The PDK used here is IHP SG13G2 with a modified .lib file: the timing, capacitance and power values were changed, while the .lef, .gds and wire RC files are unchanged. All results below are for the modified .lib, and differ from what the original PDK gives.

`config.mk`:
```
export PLATFORM = ihp-sg13g2
export DESIGN_NAME = vga_fb_arbiter
export DESIGN_NICKNAME = d
export VERILOG_FILES = /design/src/rtl/vga_pkg.sv /design/src/rtl/fb_addr_gen.sv /design/src/rtl/vga_fb_arbiter.sv
export SDC_FILE = /design/constraint.sdc
export NUM_CORES = 1
export LEC_CHECK = 0
export ABC_CLOCK_PERIOD_IN_PS = 1060
export BUFFER_PORTS_ARGS = -buffer_cell sg13g2_buf_4
export CORE_MARGIN = 24
export CORE_UTILIZATION = 42
export CTS_CLUSTER_SIZE = 7
export DETAILED_ROUTE_END_ITERATION = 16
export LIB_FILES = /design/modified/sg13g2_stdcell_typ_1p20V_25C.lib
export PLACE_DENSITY_LB_ADDON = 0.25
export SLEW_MARGIN = 20
export SYNTH_ARGS = -nofsm -noshare
export SYNTH_HDL_FRONTEND = slang
export SYNTH_SLANG_ARGS = --single-unit
```
`constraint.sdc`:
```
create_clock -name clk -period 1.06 [get_ports clk]
set_input_delay 0.053 -clock clk [delete_from_list [all_inputs] [get_ports clk]]
set_output_delay 0.053 -clock clk [all_outputs]
set_load 0.1 [all_outputs]
```
`src/rtl/vga_pkg.sv`:
```
// Shared constants and types for the VGA framebuffer arbiter slice.
// The framebuffer holds a downscaled image; one entry covers a 2^SHIFT square of pixels.
package vga_pkg;

  localparam int unsigned H_ACTIVE = 640;
  localparam int unsigned V_ACTIVE = 480;
  localparam int unsigned SHIFT    = 2;
  localparam int unsigned FB_W     = H_ACTIVE >> SHIFT;
  localparam int unsigned FB_H     = V_ACTIVE >> SHIFT;
  localparam int unsigned ADDR_W   = 15;
  localparam int unsigned DATA_W   = 8;

  localparam logic [DATA_W-1:0] BG_COLOR = 8'h00;

  typedef enum logic [1:0] {
    OWN_NONE,
    OWN_SCAN,
    OWN_HOST
  } owner_t;

  typedef enum logic {
    H_IDLE,
    H_RD
  } host_state_t;

endpackage

```
`src/rtl/fb_addr_gen.sv`:
```
// Maps a screen coordinate to the linear framebuffer word address.
// Row stride is a constant, so the product is built from shifted adds of the row index.
module fb_addr_gen
  import vga_pkg::*;
(
  input  logic [9:0]        x,
  input  logic [9:0]        y,
  output logic [ADDR_W-1:0] addr
);

  logic [ADDR_W-1:0] row;
  logic [ADDR_W-1:0] col;

  always_comb begin
    row  = ADDR_W'(y >> SHIFT);
    col  = ADDR_W'(x >> SHIFT);
    addr = col;
    for (int unsigned i = 0; i < ADDR_W; i++) begin
      if (FB_W[i]) begin
        addr = addr + (row << i);
      end
    end
  end

endmodule

```
`src/rtl/vga_fb_arbiter.sv`:
```
// Arbitrates one single-port framebuffer RAM between VGA scanout and a host port.
// Scanout owns every active-video pix_en cycle; the host gets all remaining cycles.
module vga_fb_arbiter
  import vga_pkg::*;
(
  input  logic              clk,
  input  logic              rst_n,
  input  logic              pix_en,
  input  logic [9:0]        x,
  input  logic [9:0]        y,
  output logic [DATA_W-1:0] pix_color,
  output logic              frame_start,
  input  logic              host_req,
  input  logic              host_we,
  input  logic [ADDR_W-1:0] host_addr,
  input  logic [DATA_W-1:0] host_wdata,
  output logic              host_gnt,
  output logic              host_rvalid,
  output logic [DATA_W-1:0] host_rdata,
  output logic [ADDR_W-1:0] mem_addr,
  output logic              mem_we,
  output logic [DATA_W-1:0] mem_wdata,
  input  logic [DATA_W-1:0] mem_rdata
);

  logic [ADDR_W-1:0] scan_addr;
  logic              in_active;
  logic              scan_slot;
  owner_t            owner;
  logic              scan_q;
  logic              bg_q;
  host_state_t       h_state_q;
  host_state_t       h_state_d;

  fb_addr_gen u_addr_gen (
    .x    (x),
    .y    (y),
    .addr (scan_addr)
  );

  // Combinational outputs are held quiet while reset is asserted.
  always_comb begin
    in_active   = (x < 10'(H_ACTIVE)) && (y < 10'(V_ACTIVE));
    scan_slot   = pix_en && in_active;
    host_gnt    = rst_n && !scan_slot && host_req;
    frame_start = rst_n && pix_en && (x == '0) && (y == 10'(V_ACTIVE));
    mem_addr    = '0;
    mem_we      = 1'b0;
    mem_wdata   = '0;
    owner       = OWN_NONE;
    if (rst_n) begin
      if (scan_slot) begin
        mem_addr = scan_addr;
        owner    = OWN_SCAN;
      end else if (host_req) begin
        mem_addr  = host_addr;
        mem_we    = host_we;
        mem_wdata = host_wdata;
        if (!host_we) begin
          owner = OWN_HOST;
        end
      end
    end
  end

  // Pixel pipeline: RAM data arrives one clk after the scan read and is latched
  // at the end of that clk, so pix_color updates one pixel after its pix_en.
  always_ff @(posedge clk or negedge rst_n) begin
    if (!rst_n) begin
      scan_q    <= 1'b0;
      bg_q      <= 1'b0;
      pix_color <= BG_COLOR;
    end else begin
      scan_q <= (owner == OWN_SCAN);
      bg_q   <= pix_en && !in_active;
      if (scan_q) begin
        pix_color <= mem_rdata;
      end else if (bg_q) begin
        pix_color <= BG_COLOR;
      end
    end
  end

  always_ff @(posedge clk or negedge rst_n) begin
    if (!rst_n) begin
      h_state_q <= H_IDLE;
    end else begin
      h_state_q <= h_state_d;
    end
  end

  // host_rdata forwards mem_rdata directly so it lines up with host_rvalid.
  always_comb begin
    h_state_d   = H_IDLE;
    host_rvalid = 1'b0;
    host_rdata  = '0;
    case (h_state_q)
      H_IDLE: ;
      H_RD: begin
        host_rvalid = 1'b1;
        host_rdata  = mem_rdata;
      end
      default: ;
    endcase
    if (owner == OWN_HOST) begin
      h_state_d = H_RD;
    end
  end

endmodule

```
`ihp-sg13g2_excerpts/config.mk`:
```
# Excerpt of ihp-sg13g2/config.mk
# A value set with ?= is a default, which the design's own settings replace.
export DONT_USE_CELLS += \
sg13g2_lgcp_1 \
sg13g2_sighold \
sg13g2_slgcp_1 \
sg13g2_dfrbp_2
export IO_PLACER_V ?= Metal2
export IO_PLACER_H ?= Metal3
export CORE_MARGIN ?= 17.5
export PLACE_DENSITY ?= 0.65
export MIN_ROUTING_LAYER    ?= Metal2
export MAX_ROUTING_LAYER    ?= Metal5
```
`ihp-sg13g2_excerpts/tech.lef`:
```
# Excerpt of ihp-sg13g2/lef/sg13g2_tech.lef
LAYER Metal2
  TYPE ROUTING ;
  DIRECTION VERTICAL ;
  PITCH 0.48 ;
  WIDTH 0.20 ;
END Metal2
LAYER Metal3
  TYPE ROUTING ;
  DIRECTION HORIZONTAL ;
  PITCH 0.42 ;
  WIDTH 0.20 ;
END Metal3
LAYER Metal4
  TYPE ROUTING ;
  DIRECTION VERTICAL ;
  PITCH 0.48 ;
  WIDTH 0.20 ;
END Metal4
LAYER Metal5
  TYPE ROUTING ;
  DIRECTION HORIZONTAL ;
  PITCH 0.42 ;
  WIDTH 0.20 ;
END Metal5
# Excerpt of ihp-sg13g2/lef/sg13g2_stdcell.lef
SITE CoreSite
  CLASS CORE ;
  SIZE 0.48 BY 3.78 ;
END CoreSite
```
`ihp-sg13g2_excerpts/setRC.tcl`:
```
# Excerpt of ihp-sg13g2/setRC.tcl
# kohm/um and pF/um, for estimates until the routed wires are extracted.
set_layer_rc -layer Metal2 -resistance 2.53519E-03 -capacitance 1.69121E-04
set_layer_rc -layer Metal3 -resistance 1.54329E-03 -capacitance 1.82832E-04
set_layer_rc -layer Metal4 -resistance 6.31424E-04 -capacitance 1.66454E-04
set_layer_rc -layer Metal5 -resistance 6.84051E-04 -capacitance 8.57431E-05
set_wire_rc -signal -resistance 2.07259E-03 -capacitance 1.73072E-04
set_wire_rc -clock -resistance 2.48603E-03 -capacitance 1.44812E-04
```
`ihp-sg13g2_excerpts/modified/cells.lib`:
```
/* modified .lib (not the original values) */
/* An excerpt, not the whole library; the values are the modified ones that the flow read. It holds,
   for a selection of cell families, the type with the most total area after synthesis of the first
   run. Some cells of the worst setup path after synthesis of the first run are included. Some of
   that path's arcs have their delay table, with only the index points near the path's slews and
   loads. Of an arc's conditions, only those that set its delay on the path are kept. The other
   tables are samples, cut to their first index points. Everything else is left out. */
/* /design/modified/sg13g2_stdcell_typ_1p20V_25C.lib (modified) */
library (sg13g2_stdcell_typ_1p20V_25C) {
  delay_model : table_lookup;
  capacitive_load_unit (1,pf);
  leakage_power_unit : "1pW";
  time_unit : "1ns";
  voltage_unit : "1V";
  input_threshold_pct_fall : 50;
  input_threshold_pct_rise : 50;
  nom_voltage : 1.2;
  output_threshold_pct_fall : 50;
  output_threshold_pct_rise : 50;
  slew_lower_threshold_pct_fall : 20;
  slew_lower_threshold_pct_rise : 20;
  slew_upper_threshold_pct_fall : 80;
  slew_upper_threshold_pct_rise : 80;
  power_lut_template (POWER_7x7ds1) {
    variable_1 : input_transition_time;
    variable_2 : total_output_net_capacitance;
  }
  lu_table_template (TIMING_DELAY_7x7ds1) {
    variable_1 : input_net_transition;
    variable_2 : total_output_net_capacitance;
  }
  power_lut_template (passive_POWER_7x1ds1) {
    variable_1 : input_transition_time;
  }
  cell (sg13g2_a21oi_1) {
    area : 9.072;
    pin (Y) {
      direction : "output";
      function : "!((A1*A2)+B1)";
      timing () {
        related_pin : "A2";
        timing_sense : negative_unate;
        timing_type : combinational;
        cell_fall (TIMING_DELAY_7x7ds1) {
          index_1 ("0.0966, 0.174, 0.3294");
          index_2 ("0.001, 0.0234, 0.039");
          values ( \
            "0.0674484, 0.163292, 0.223315", \
            "0.085054, 0.193368, 0.255808", \
            "0.109541, 0.242969, 0.312661" \
          );
        }
      }
    }
    pin (A1) {
      direction : "input";
      capacitance : 0.00244128;
    }
    pin (A2) {
      direction : "input";
      capacitance : 0.00247009;
    }
    pin (B1) {
      direction : "input";
      capacitance : 0.00233141;
    }
  }
  cell (sg13g2_a22oi_1) {
    area : 10.8486;
    cell_leakage_power : 55.546;
    pin (Y) {
      direction : "output";
      function : "!((A1*A2)+(B1*B2))";
      internal_power () {
        related_pin : "B2";
        rise_power (POWER_7x7ds1) {
          index_1 ("0.0186, 0.0966");
          index_2 ("0.001, 0.0234, 0.039");
          values ( \
            "0.00154933, 0.00169563, 0.00168857", \
            "0.00139079, 0.00156025, 0.00159642" \
          );
        }
      }
    }
    pin (A1) {
      direction : "input";
      capacitance : 0.00251392;
    }
    pin (A2) {
      direction : "input";
      capacitance : 0.00250751;
    }
    pin (B1) {
      direction : "input";
      capacitance : 0.00246067;
    }
    pin (B2) {
      direction : "input";
      capacitance : 0.00244247;
    }
  }
  cell (sg13g2_and2_1) {
    area : 9.072;
    cell_leakage_power : 79.8138;
    pin (X) {
      direction : "output";
      function : "(A*B)";
      timing () {
        related_pin : "A";
        timing_sense : positive_unate;
        timing_type : combinational;
        cell_rise (TIMING_DELAY_7x7ds1) {
          index_1 ("0.0186, 0.0966, 0.174");
          index_2 ("0.001, 0.0234, 0.039");
          values ( \
            "0.0503861, 0.102662, 0.135877", \
            "0.0748503, 0.127866, 0.161023", \
            "0.0909044, 0.144548, 0.177876" \
          );
        }
      }
      internal_power () {
        related_pin : "B";
        rise_power (POWER_7x7ds1) {
          index_1 ("0.0186, 0.0966, 0.174");
          index_2 ("0.001, 0.0234, 0.039");
          values ( \
            "0.00802574, 0.00843911, 0.00844152", \
            "0.00777254, 0.00814257, 0.00824151", \
            "0.00772641, 0.00803486, 0.00807057" \
          );
        }
      }
    }
    pin (A) {
      direction : "input";
      capacitance : 0.00200862;
    }
    pin (B) {
      direction : "input";
      capacitance : 0.00200353;
    }
  }
  cell (sg13g2_buf_1) {
    area : 7.2576;
    cell_leakage_power : 66.1902;
    pin (X) {
      direction : "output";
      function : "A";
    }
    pin (A) {
      direction : "input";
      capacitance : 0.00235393;
    }
  }
  cell (sg13g2_buf_8) {
    area : 23.5872;
    pin (X) {
      direction : "output";
      function : "A";
      timing () {
        related_pin : "A";
        timing_sense : positive_unate;
        timing_type : combinational;
        cell_rise (TIMING_DELAY_7x7ds1) {
          index_1 ("0.0186, 0.0966, 0.174");
          index_2 ("0.001, 0.1872");
          values ( \
            "0.0592226, 0.136434", \
            "0.0992992, 0.177757", \
            "0.125373, 0.205911" \
          );
        }
      }
    }
    pin (A) {
      direction : "input";
      capacitance : 0.00890841;
    }
  }
  cell (sg13g2_dfrbpq_1) {
    area : 48.9888;
    cell_leakage_power : 316.52;
    pin (Q) {
      direction : "output";
      function : "IQ";
      timing () {
        related_pin : "CLK";
        timing_sense : non_unate;
        timing_type : rising_edge;
        cell_rise (TIMING_DELAY_7x7ds1) {
          index_1 ("0.0186, 0.0966");
          index_2 ("0.001, 0.0234");
          values ( \
            "0.140681, 0.1994", \
            "0.174495, 0.233732" \
          );
        }
      }
    }
    pin (CLK) {
      direction : "input";
      capacitance : 0.0025758;
      internal_power () {
        rise_power (passive_POWER_7x1ds1) {
          index_1 ("0.0186, 0.0966, 0.174");
          values ( \
            "0.00905838, 0.00874161, 0.00876326" \
          );
        }
      }
    }
    pin (D) {
      direction : "input";
      capacitance : 0.00132025;
    }
    pin (RESET_B) {
      direction : "input";
      capacitance : 0.00473059;
    }
    ff (IQ,IQN) {
      clear : "RESET_B'";
      clocked_on : "CLK";
      next_state : "D";
    }
  }
  cell (sg13g2_inv_1) {
    area : 5.4432;
    cell_leakage_power : 29.6115;
    pin (Y) {
      direction : "output";
      function : "!(A)";
      timing () {
        related_pin : "A";
        timing_sense : negative_unate;
        timing_type : combinational;
        cell_rise (TIMING_DELAY_7x7ds1) {
          index_1 ("0.0186, 0.0966, 0.174");
          index_2 ("0.001, 0.0234, 0.039");
          values ( \
            "0.0156292, 0.0645216, 0.0973841", \
            "0.0302734, 0.096808, 0.13098", \
            "0.0375891, 0.122383, 0.16054" \
          );
        }
      }
    }
    pin (A) {
      direction : "input";
      capacitance : 0.00295347;
    }
  }
  cell (sg13g2_mux2_1) {
    area : 18.144;
    cell_leakage_power : 135.486;
    pin (X) {
      direction : "output";
      function : "(!S*A0)+(S*A1)";
      timing () {
        related_pin : "S";
        timing_sense : negative_unate;
        timing_type : combinational;
        when : "(A0 * !A1)";
        cell_rise (TIMING_DELAY_7x7ds1) {
          index_1 ("0.0186, 0.0966, 0.174");
          index_2 ("0.001, 0.0234, 0.039");
          values ( \
            "0.091294, 0.145995, 0.180505", \
            "0.117602, 0.172385, 0.206906", \
            "0.133963, 0.188725, 0.223184" \
          );
        }
      }
    }
    pin (A0) {
      direction : "input";
      capacitance : 0.00289177;
    }
    pin (A1) {
      direction : "input";
      capacitance : 0.00299999;
    }
    pin (S) {
      direction : "input";
      capacitance : 0.00525232;
    }
  }
  cell (sg13g2_nand2_1) {
    area : 7.2576;
    cell_leakage_power : 58.4968;
    pin (Y) {
      direction : "output";
      function : "!(A*B)";
    }
    pin (A) {
      direction : "input";
      capacitance : 0.00268391;
    }
    pin (B) {
      direction : "input";
      capacitance : 0.00276965;
    }
  }
  cell (sg13g2_nand3_1) {
    area : 9.072;
    pin (Y) {
      direction : "output";
      function : "!(A*B*C)";
      timing () {
        related_pin : "B";
        timing_sense : negative_unate;
        timing_type : combinational;
        cell_fall (TIMING_DELAY_7x7ds1) {
          index_1 ("0.0186, 0.0966, 0.174");
          index_2 ("0.001, 0.0234, 0.039, 0.0648, 0.108, 0.18");
          values ( \
            "0.0549142, 0.194302, 0.290093, 0.448471, 0.713184, 1.15458", \
            "0.0816799, 0.229757, 0.326031, 0.484595, 0.749835, 1.19163", \
            "0.09933, 0.262249, 0.360204, 0.519328, 0.784624, 1.22626" \
          );
        }
      }
    }
    pin (A) {
      direction : "input";
      capacitance : 0.00267819;
    }
    pin (B) {
      direction : "input";
      capacitance : 0.00279883;
    }
    pin (C) {
      direction : "input";
      capacitance : 0.00277063;
    }
  }
  cell (sg13g2_nor2_1) {
    area : 7.2576;
    cell_leakage_power : 37.3156;
    pin (Y) {
      direction : "output";
      function : "!(A+B)";
      timing () {
        related_pin : "A";
        timing_sense : negative_unate;
        timing_type : combinational;
        cell_rise (TIMING_DELAY_7x7ds1) {
          index_1 ("0.0186, 0.0966");
          index_2 ("0.001, 0.0234, 0.039");
          values ( \
            "0.039431, 0.162542, 0.246934", \
            "0.061674, 0.191798, 0.276474" \
          );
        }
      }
    }
    pin (A) {
      direction : "input";
      capacitance : 0.0026758;
    }
    pin (B) {
      direction : "input";
      capacitance : 0.00256877;
    }
  }
  cell (sg13g2_o21ai_1) {
    area : 9.072;
    cell_leakage_power : 46.8568;
    pin (Y) {
      direction : "output";
      function : "!((A1+A2)*B1)";
      timing () {
        related_pin : "A1";
        timing_sense : negative_unate;
        timing_type : combinational;
        cell_rise (TIMING_DELAY_7x7ds1) {
          index_1 ("0.0186, 0.0966");
          index_2 ("0.001, 0.0234, 0.039");
          values ( \
            "0.0487943, 0.163248, 0.241618", \
            "0.0696043, 0.186903, 0.265481" \
          );
        }
      }
    }
    pin (A1) {
      direction : "input";
      capacitance : 0.00330412;
    }
    pin (A2) {
      direction : "input";
      capacitance : 0.00327379;
    }
    pin (B1) {
      direction : "input";
      capacitance : 0.00314544;
    }
  }
  cell (sg13g2_or2_1) {
    area : 9.072;
    cell_leakage_power : 55.1496;
    pin (X) {
      direction : "output";
      function : "(A+B)";
      timing () {
        related_pin : "A";
        timing_sense : positive_unate;
        timing_type : combinational;
        cell_rise (TIMING_DELAY_7x7ds1) {
          index_1 ("0.0186, 0.0966");
          index_2 ("0.001, 0.0234, 0.039");
          values ( \
            "0.0603124, 0.130905, 0.177378", \
            "0.100078, 0.17123, 0.21776" \
          );
        }
      }
    }
    pin (A) {
      direction : "input";
      capacitance : 0.00182687;
    }
    pin (B) {
      direction : "input";
      capacitance : 0.00169987;
    }
  }
  cell (sg13g2_xnor2_1) {
    area : 14.5152;
    cell_leakage_power : 70.1161;
    pin (Y) {
      direction : "output";
      function : "!(A^B)";
      timing () {
        related_pin : "B";
        timing_sense : non_unate;
        timing_type : combinational;
        cell_rise (TIMING_DELAY_7x7ds1) {
          index_1 ("0.0186, 0.0966");
          index_2 ("0.001, 0.0234, 0.039");
          values ( \
            "0.0358264, 0.13696, 0.205377", \
            "0.0573337, 0.164329, 0.232967" \
          );
        }
      }
    }
    pin (A) {
      direction : "input";
      capacitance : 0.00444121;
    }
    pin (B) {
      direction : "input";
      capacitance : 0.00401976;
    }
  }
}
```
(results with the modified .lib)
== The excerpt's cells in the synthesized netlist of the first run ==
{| class="wikitable"
|+ Cells by type
! cell type !! number !! area (um2)
|-
| dfrbpq_1 || 11 || 538.9
|-
| and2_1 || 23 || 208.7
|-
| a22oi_1 || 17 || 184.4
|-
| xnor2_1 || 11 || 159.7
|-
| o21ai_1 || 17 || 154.2
|-
| inv_1 || 23 || 125.2
|-
| nand2_1 || 17 || 123.4
|-
| a21oi_1 || 13 || 117.9
|-
| nand3_1 || 9 || 81.6
|-
| buf_1 || 10 || 72.6
|-
| nor2_1 || 8 || 58.1
|-
| mux2_1 || 3 || 54.4
|-
| or2_1 || 6 || 54.4
|-
| buf_8 || 2 || 47.2
|-
| types not in the excerpt (14) || 42 || 509.8
|-
| total || 212 || 2490.5
|}

== Cell delays on the worst setup path before layout of the first run ==
Ideal clock, no wire load.

* Kind: input to output
* Arrival at the input port: 0.0530 ns

{| class="wikitable"
|+ Arcs
! cell type !! timing arc !! transitions !! input slew (ns) !! load (pF) !! cell delay (ns) !! arrival at the output (ns)
|-
| buf_8 || A->X || rise->rise || 0.0000 || 0.0284 || 0.0610 || 0.1140
|-
| nand3_1 || B->Y || rise->fall || 0.0284 || 0.0078 || 0.1010 || 0.2150
|-
| a221oi_1 || B1->Y || fall->rise || 0.0912 || 0.0024 || 0.1235 || 0.3385
|-
| buf_1 || A->X || rise->rise || 0.0937 || 0.0216 || 0.1514 || 0.4899
|-
| a21oi_1 || A2->Y || rise->fall || 0.1032 || 0.0040 || 0.0819 || 0.5718
|-
| xnor2_1 || B->Y || fall->rise || 0.0576 || 0.0069 || 0.0742 || 0.6460
|-
| nand4_1 || D->Y || rise->fall || 0.0703 || 0.0101 || 0.1781 || 0.8240
|-
| mux2_1 || S->X || fall->rise || 0.1663 || 0.0029 || 0.1370 || 0.9610
|-
| nand3_1 || B->Y || rise->fall || 0.0255 || 0.1000 || 0.6674 || 1.6284
|}

* Data arrival time: 1.6284 ns
* Required time: 1.0070 ns
* Setup slack: -0.6214 ns

(results with the modified .lib)
==> flow_summary_export.csv, run 1 <==
group,metric,value,unit
synth,synth_comb_area_leader,"simple AND/OR/NAND/NOR gates",
synth,synth_nets,268,
floorplanning,io_pins,99,
synth,synth_flop_cell,"dfrbpq_1",
synth,ys_ff_latch,11,
synth,synth.largest_area_cell,"dfrbpq_1",
synth,synth_mux_area_frac,0.0219,
place,postPlaceCellArea,0.00424,sq mm
synth,synth_cell_type_count,28,
place,io_buffers,98,
synth,seq_area_frac_synth,0.216,
synth,synth-simple-area-share,0.311,
clock_tree,root_buffer,"buf_4",
synth,postSynthCellCount,212,
floorplanning,chipWidth,125,um
sta,worst-ep-kind,"top-level output",
floorplanning,start_util,0.452,
synth,synth.avg_cell_area,11.8,sq um
place,dp_hpwl,7600,um
synth,synthTopCellsByArea,"dfrbpq_1 (22%), and2_1 (8.4%), a22oi_1 (7.4%), xnor2_1 (6.4%), o21ai_1 (6.2%)",
clock_tree,cts_buffers,3,
synth,synthXorXnorAreaFrac,0.0991,
place,place_congestion,0.621,
global_routing,antenna_found_initial,0,
sta,grt-worst-endpoint,"mem_addr[12]",
synth,yosys_warnings,1,
status,haltStage,"global routing",
floorplanning,die_y,125,um
synth,synth_compound_gate_area_share,0.250,
status,first-error,"[ERROR DPL-0033] detailed placement checks failed during check placement.",
clock_tree,cts.htree.levels,1,
clock_tree,clock_path_buffers,2,
synth,syn_area,0.00249,sq mm
status,status,"aborted with a tool error",
synth,synth_top_area_share,0.216,
global_routing,grt_max_degree,9,
clock_tree,clkSinkCount,11,
floorplanning,rows,19,
-- metrics by stage --
step                      worst slack (ps)  std cells  hold WS (ps)  utilization  TNS [ps]
after floorplan                       -564        212           101            -     -1340
after global placement                -285        353           181        0.769     -3900
after detailed placement              -343        353           180        0.769     -4230
after CTS                             -267        371          5.52        0.909     -1450
-- cells in the mapped netlist (5+ instances only) --
cell      count
xnor2_1      11
a21oi_1      13
nand3_1       9
nor2_1        8
a22oi_1      17
xor2_1        6
o21ai_1      17
a221oi_1      5
and2_1       23
nand2_1      17
buf_1        10
or2_1         6
dfrbpq_1     11
inv_1        23
a21o_1        5
-- logic make-up after synthesis --
group,after synthesis
and+or+nand+nor,86
muxes,3
xor gates and xnor gates,17
AOI/OAI and AO/OA,59
DFF,11
buffers and inverters,36
-- repair_timing --
item	4_1_cts
gates resized for setup	62
pin swaps	23
setup endpoints to repair	24
hold endpoints to repair	1
hold buffers	1
setup buffers	13
==> run 2, diff against run 1 <==
--- a/config.mk
+++ b/config.mk
@@ -5,14 +5,13 @@
 export SDC_FILE = /design/constraint.sdc
 export NUM_CORES = 1
 export LEC_CHECK = 0
-export ABC_CLOCK_PERIOD_IN_PS = 1060
+export ABC_CLOCK_PERIOD_IN_PS = 1400
 export BUFFER_PORTS_ARGS = -buffer_cell sg13g2_buf_4
-export CORE_MARGIN = 24
-export CORE_UTILIZATION = 42
-export CTS_CLUSTER_SIZE = 7
+export CORE_AREA = 24 24 115 118
 export DETAILED_ROUTE_END_ITERATION = 16
+export DIE_AREA = 0 0 139 142
 export LIB_FILES = /design/modified/sg13g2_stdcell_typ_1p20V_25C.lib
-export PLACE_DENSITY_LB_ADDON = 0.25
+export PLACE_DENSITY_LB_ADDON = 0.15
 export SLEW_MARGIN = 20
 export SYNTH_ARGS = -nofsm -noshare
 export SYNTH_HDL_FRONTEND = slang
==> constraint.sdc (replaced) <==
create_clock -name clk -period 1.4 [get_ports clk]
set_input_delay 0.07 -clock clk [delete_from_list [all_inputs] [get_ports clk]]
set_output_delay 0.07 -clock clk [all_outputs]
set_load 0.1 [all_outputs]
(results with the modified .lib)
==> flow_summary_export.csv, run 2 <==
group,metric,value,unit
status,status,"finished clean",
synth,seq_area_frac_synth,0.216,
cells_and_area,regMostFlops,"pix_color",
cells_and_area,area_growth_syn_to_layout,68.6,%
critical_path,worstSetupEndpointType,"primary output",
cells_and_area,largest_reg_flops,8,
synth,ys_ff_latch,11,
sta,hold_viol,0,
power,ir_worst_vdd,2.69,mV
power,clkPwrFrac,0.136,
place,io_buffers,98,
drt,antenna_left,0,
drt,wl_metal4,57,um
floorplanning,taps,0,
power,fin_total_pwr,1.07,mW
power,power_leakage,122,nW
synth,syn_area,0.00249,sq mm
sta,max_slew_margin,0.900,
drt,metal2_length,4210,um
sta,drv_fanout,0,
clock_tree,cts.htree.levels,1,
drt,drt_iter0_drc,93,
floorplanning,die_y,142,um
clock_tree,root_buffer,"buf_4",
clock_tree,cts_tree,"done",
synth,synth_flop_cell,"dfrbpq_1",
cells_and_area,fin_area,0.00420,sq mm
sta,fin_crit_sh,0.969,
synth,synth_cell_type_count,28,
floorplanning,start_util,0.303,
critical_path,worstSetupStartpointType,"primary input",
critical_path,cp.required,1330,ps
place,dp.cells,325,
drt,post_drt_wl_per_cell,25.0,um
clock_tree,clock_path_buffers,2,
critical_path,reg2reg_setup_slack,790,ps
cells_and_area,final_nets,387,
place,place_congestion,0.586,
critical_path,crit_fanout,5,
floorplanning,rows,24,
power,seq_power_share,0.346,
min_path,min_path_type,"in -> reg",
synth,synthTopCellsByArea,"dfrbpq_1 (22%), and2_1 (8.4%), a22oi_1 (7.4%), xnor2_1 (6.4%), o21ai_1 (6.2%)",
global_routing,grt_pass1_vias,1875,
drt,dr.pass1.iters,4,
sta,skew,3.25,ps
clock_tree,cts_hold_buf,0,
sta,final.min_clock_period,1360,ps
synth,postSynthCellCount,212,
synth,yosys-top-cells-count,"and2_1 (23), inv_1 (23), a22oi_1 (17), nand2_1 (17), o21ai_1 (17)",
sta,drv_slew,0,
power,p_sw_frac,0.394,
global_routing,grt_usage,0.0547,
cells_and_area,drive_above_1_share,0.333,
sta,fin_setup_tns,0,ps
global_routing,grt_max_degree,9,
global_routing,grt_pass1_wl,12300,um
sta,hold_slack,14.0,ps
drt,routed_wl,8260,um
power,power_density,255,mW/mm^2
power,internal_power,649,uW
power,pwr-share-comb,0.518,
synth,synth_nets,268,
sta,rsz0062_at_grt,"yes",
sta,fmax,737,MHz
synth,synth.avg_cell_area,11.8,sq um
clock_tree,clkSinkCount,11,
clock_tree,path_clk_slew,40,ps
cells_and_area,layout_commonest_cell,"buf_4",
synth,synth.largest_area_cell,"dfrbpq_1",
power,netSwitchingPower,422,uW
floorplanning,die_area,0.0197,sq mm
critical_path,crit_arrival,1290,ps
floorplanning,io_pins,99,
global_routing,grt_overflow,0,
drt,num_vias,1754,
sta,setup_viol,0,
cells_and_area,stdcell_count,330,
cells_and_area,num_antenna_cells,0,
critical_path,critical_path_class,"in -> out",
drt,drc_errors,0,
place,postPlaceCellArea,0.00399,sq mm
clock_tree,clk_latency,180,ps
synth,synth_top_area_share,0.216,
drt,metal3_length,3990,um
sta,tightest_slew,251,ps
drt,routed_via_density,5.32,
global_routing,antenna_found_initial,0,
job,drv_cap,0,
floorplanning,core_area,0.00823,sq mm
cells_and_area,final_cell_mix,"buf_4 (94), buf_1 (25), and2_1 (23), inv_1 (23)",
floorplanning,chipWidth,139,um
synth,yosys_warnings,1,
clock_tree,cts_buffers,3,
place,dp_hpwl,7220,um
## run 2: cell counts after synthesis
Identical to the previous run, type by type.
## run 2: kinds of logic after synthesis
group,Yosys count,synth area share
flops,11,0.216
xor+xnor,17,0.0991
compound gates,59,0.250
simple gates,86,0.311
mux,3,0.0219
buf+inv,36,0.102
## run 2: per-stage QoR
stage | utilization | worst slack, ps
floorplan | - | -266
finish | 0.510 | 43.9
detailed placement | 0.485 | -4.64
CTS | 0.493 | 1.55
global placement | 0.485 | 21.8
global route | 0.510 | -92.8
## run 2: layout make-up
| class | instances | area (sq um) |
|---|---|---|
| fill | 512 | 4030 |
| inverter | 23 | 125 |
| multi-input combinational | 165 | 1710 |
| timing repair buffer | 127 | 1780 |
| sequential | 11 | 539 |
| clock buffer | 4 | 52.6 |
## run 2: power by group through the flow
stage / clock network, mW / logic, mW / registers (mW)
6_report: 0.146 / 0.555 / 0.370
5_1_grt: 0.163 / 0.594 / 0.371
4_1_cts: 0.147 / 0.536 / 0.370
3_5_place_dp: 0 / 0.533 / 0.375
3_3_place_gp: 0 / 0.532 / 0.374
2_1_floorplan: 0 / 0.290 / 0.425
## run 2: worst max-delay path: stages
cell	delay [ps]
buf_16	50
nand3_1	130
a221oi_1	170
a221oi_1	60
a221oi_1	180
nand4_1	130
buf_2	130
mux2_1	110
nand3_1	110
buf_8	150
## run 2: path summary, 6_finish.rpt
| check | start | endpoint | depth (start not counted) |
|---|---|---|---|
| max in group asynchronous | rst_n | h_state_q | 2 |
| hold / removal | host_we | h_state_q | 2 |
| min in group asynchronous | rst_n | pix_color[2] | 1 |
| setup / recovery | y[2] | mem_addr[12] | 10 |
| hold reg to reg | pix_color[1] | pix_color[1] | 2 |
| setup reg to reg | scan_q | pix_color[3] | 3 |
## run 2: per-layer routing
metal,vias up,track usage,share of wire
Metal2,771,0.130,0.51
Metal3,13,0.0931,0.48
Metal5,-,0,0
Metal1,970,-,-
Metal4,0,0,0.0069
## run 2: timing repair
action,CTS,global route
endpoints found under the setup margin,3,12
pin swaps,1,9
setup buffers,1,0
endpoints found under the hold margin,0,0
resized for setup,0,15
(Power assumes the default switching activity.)
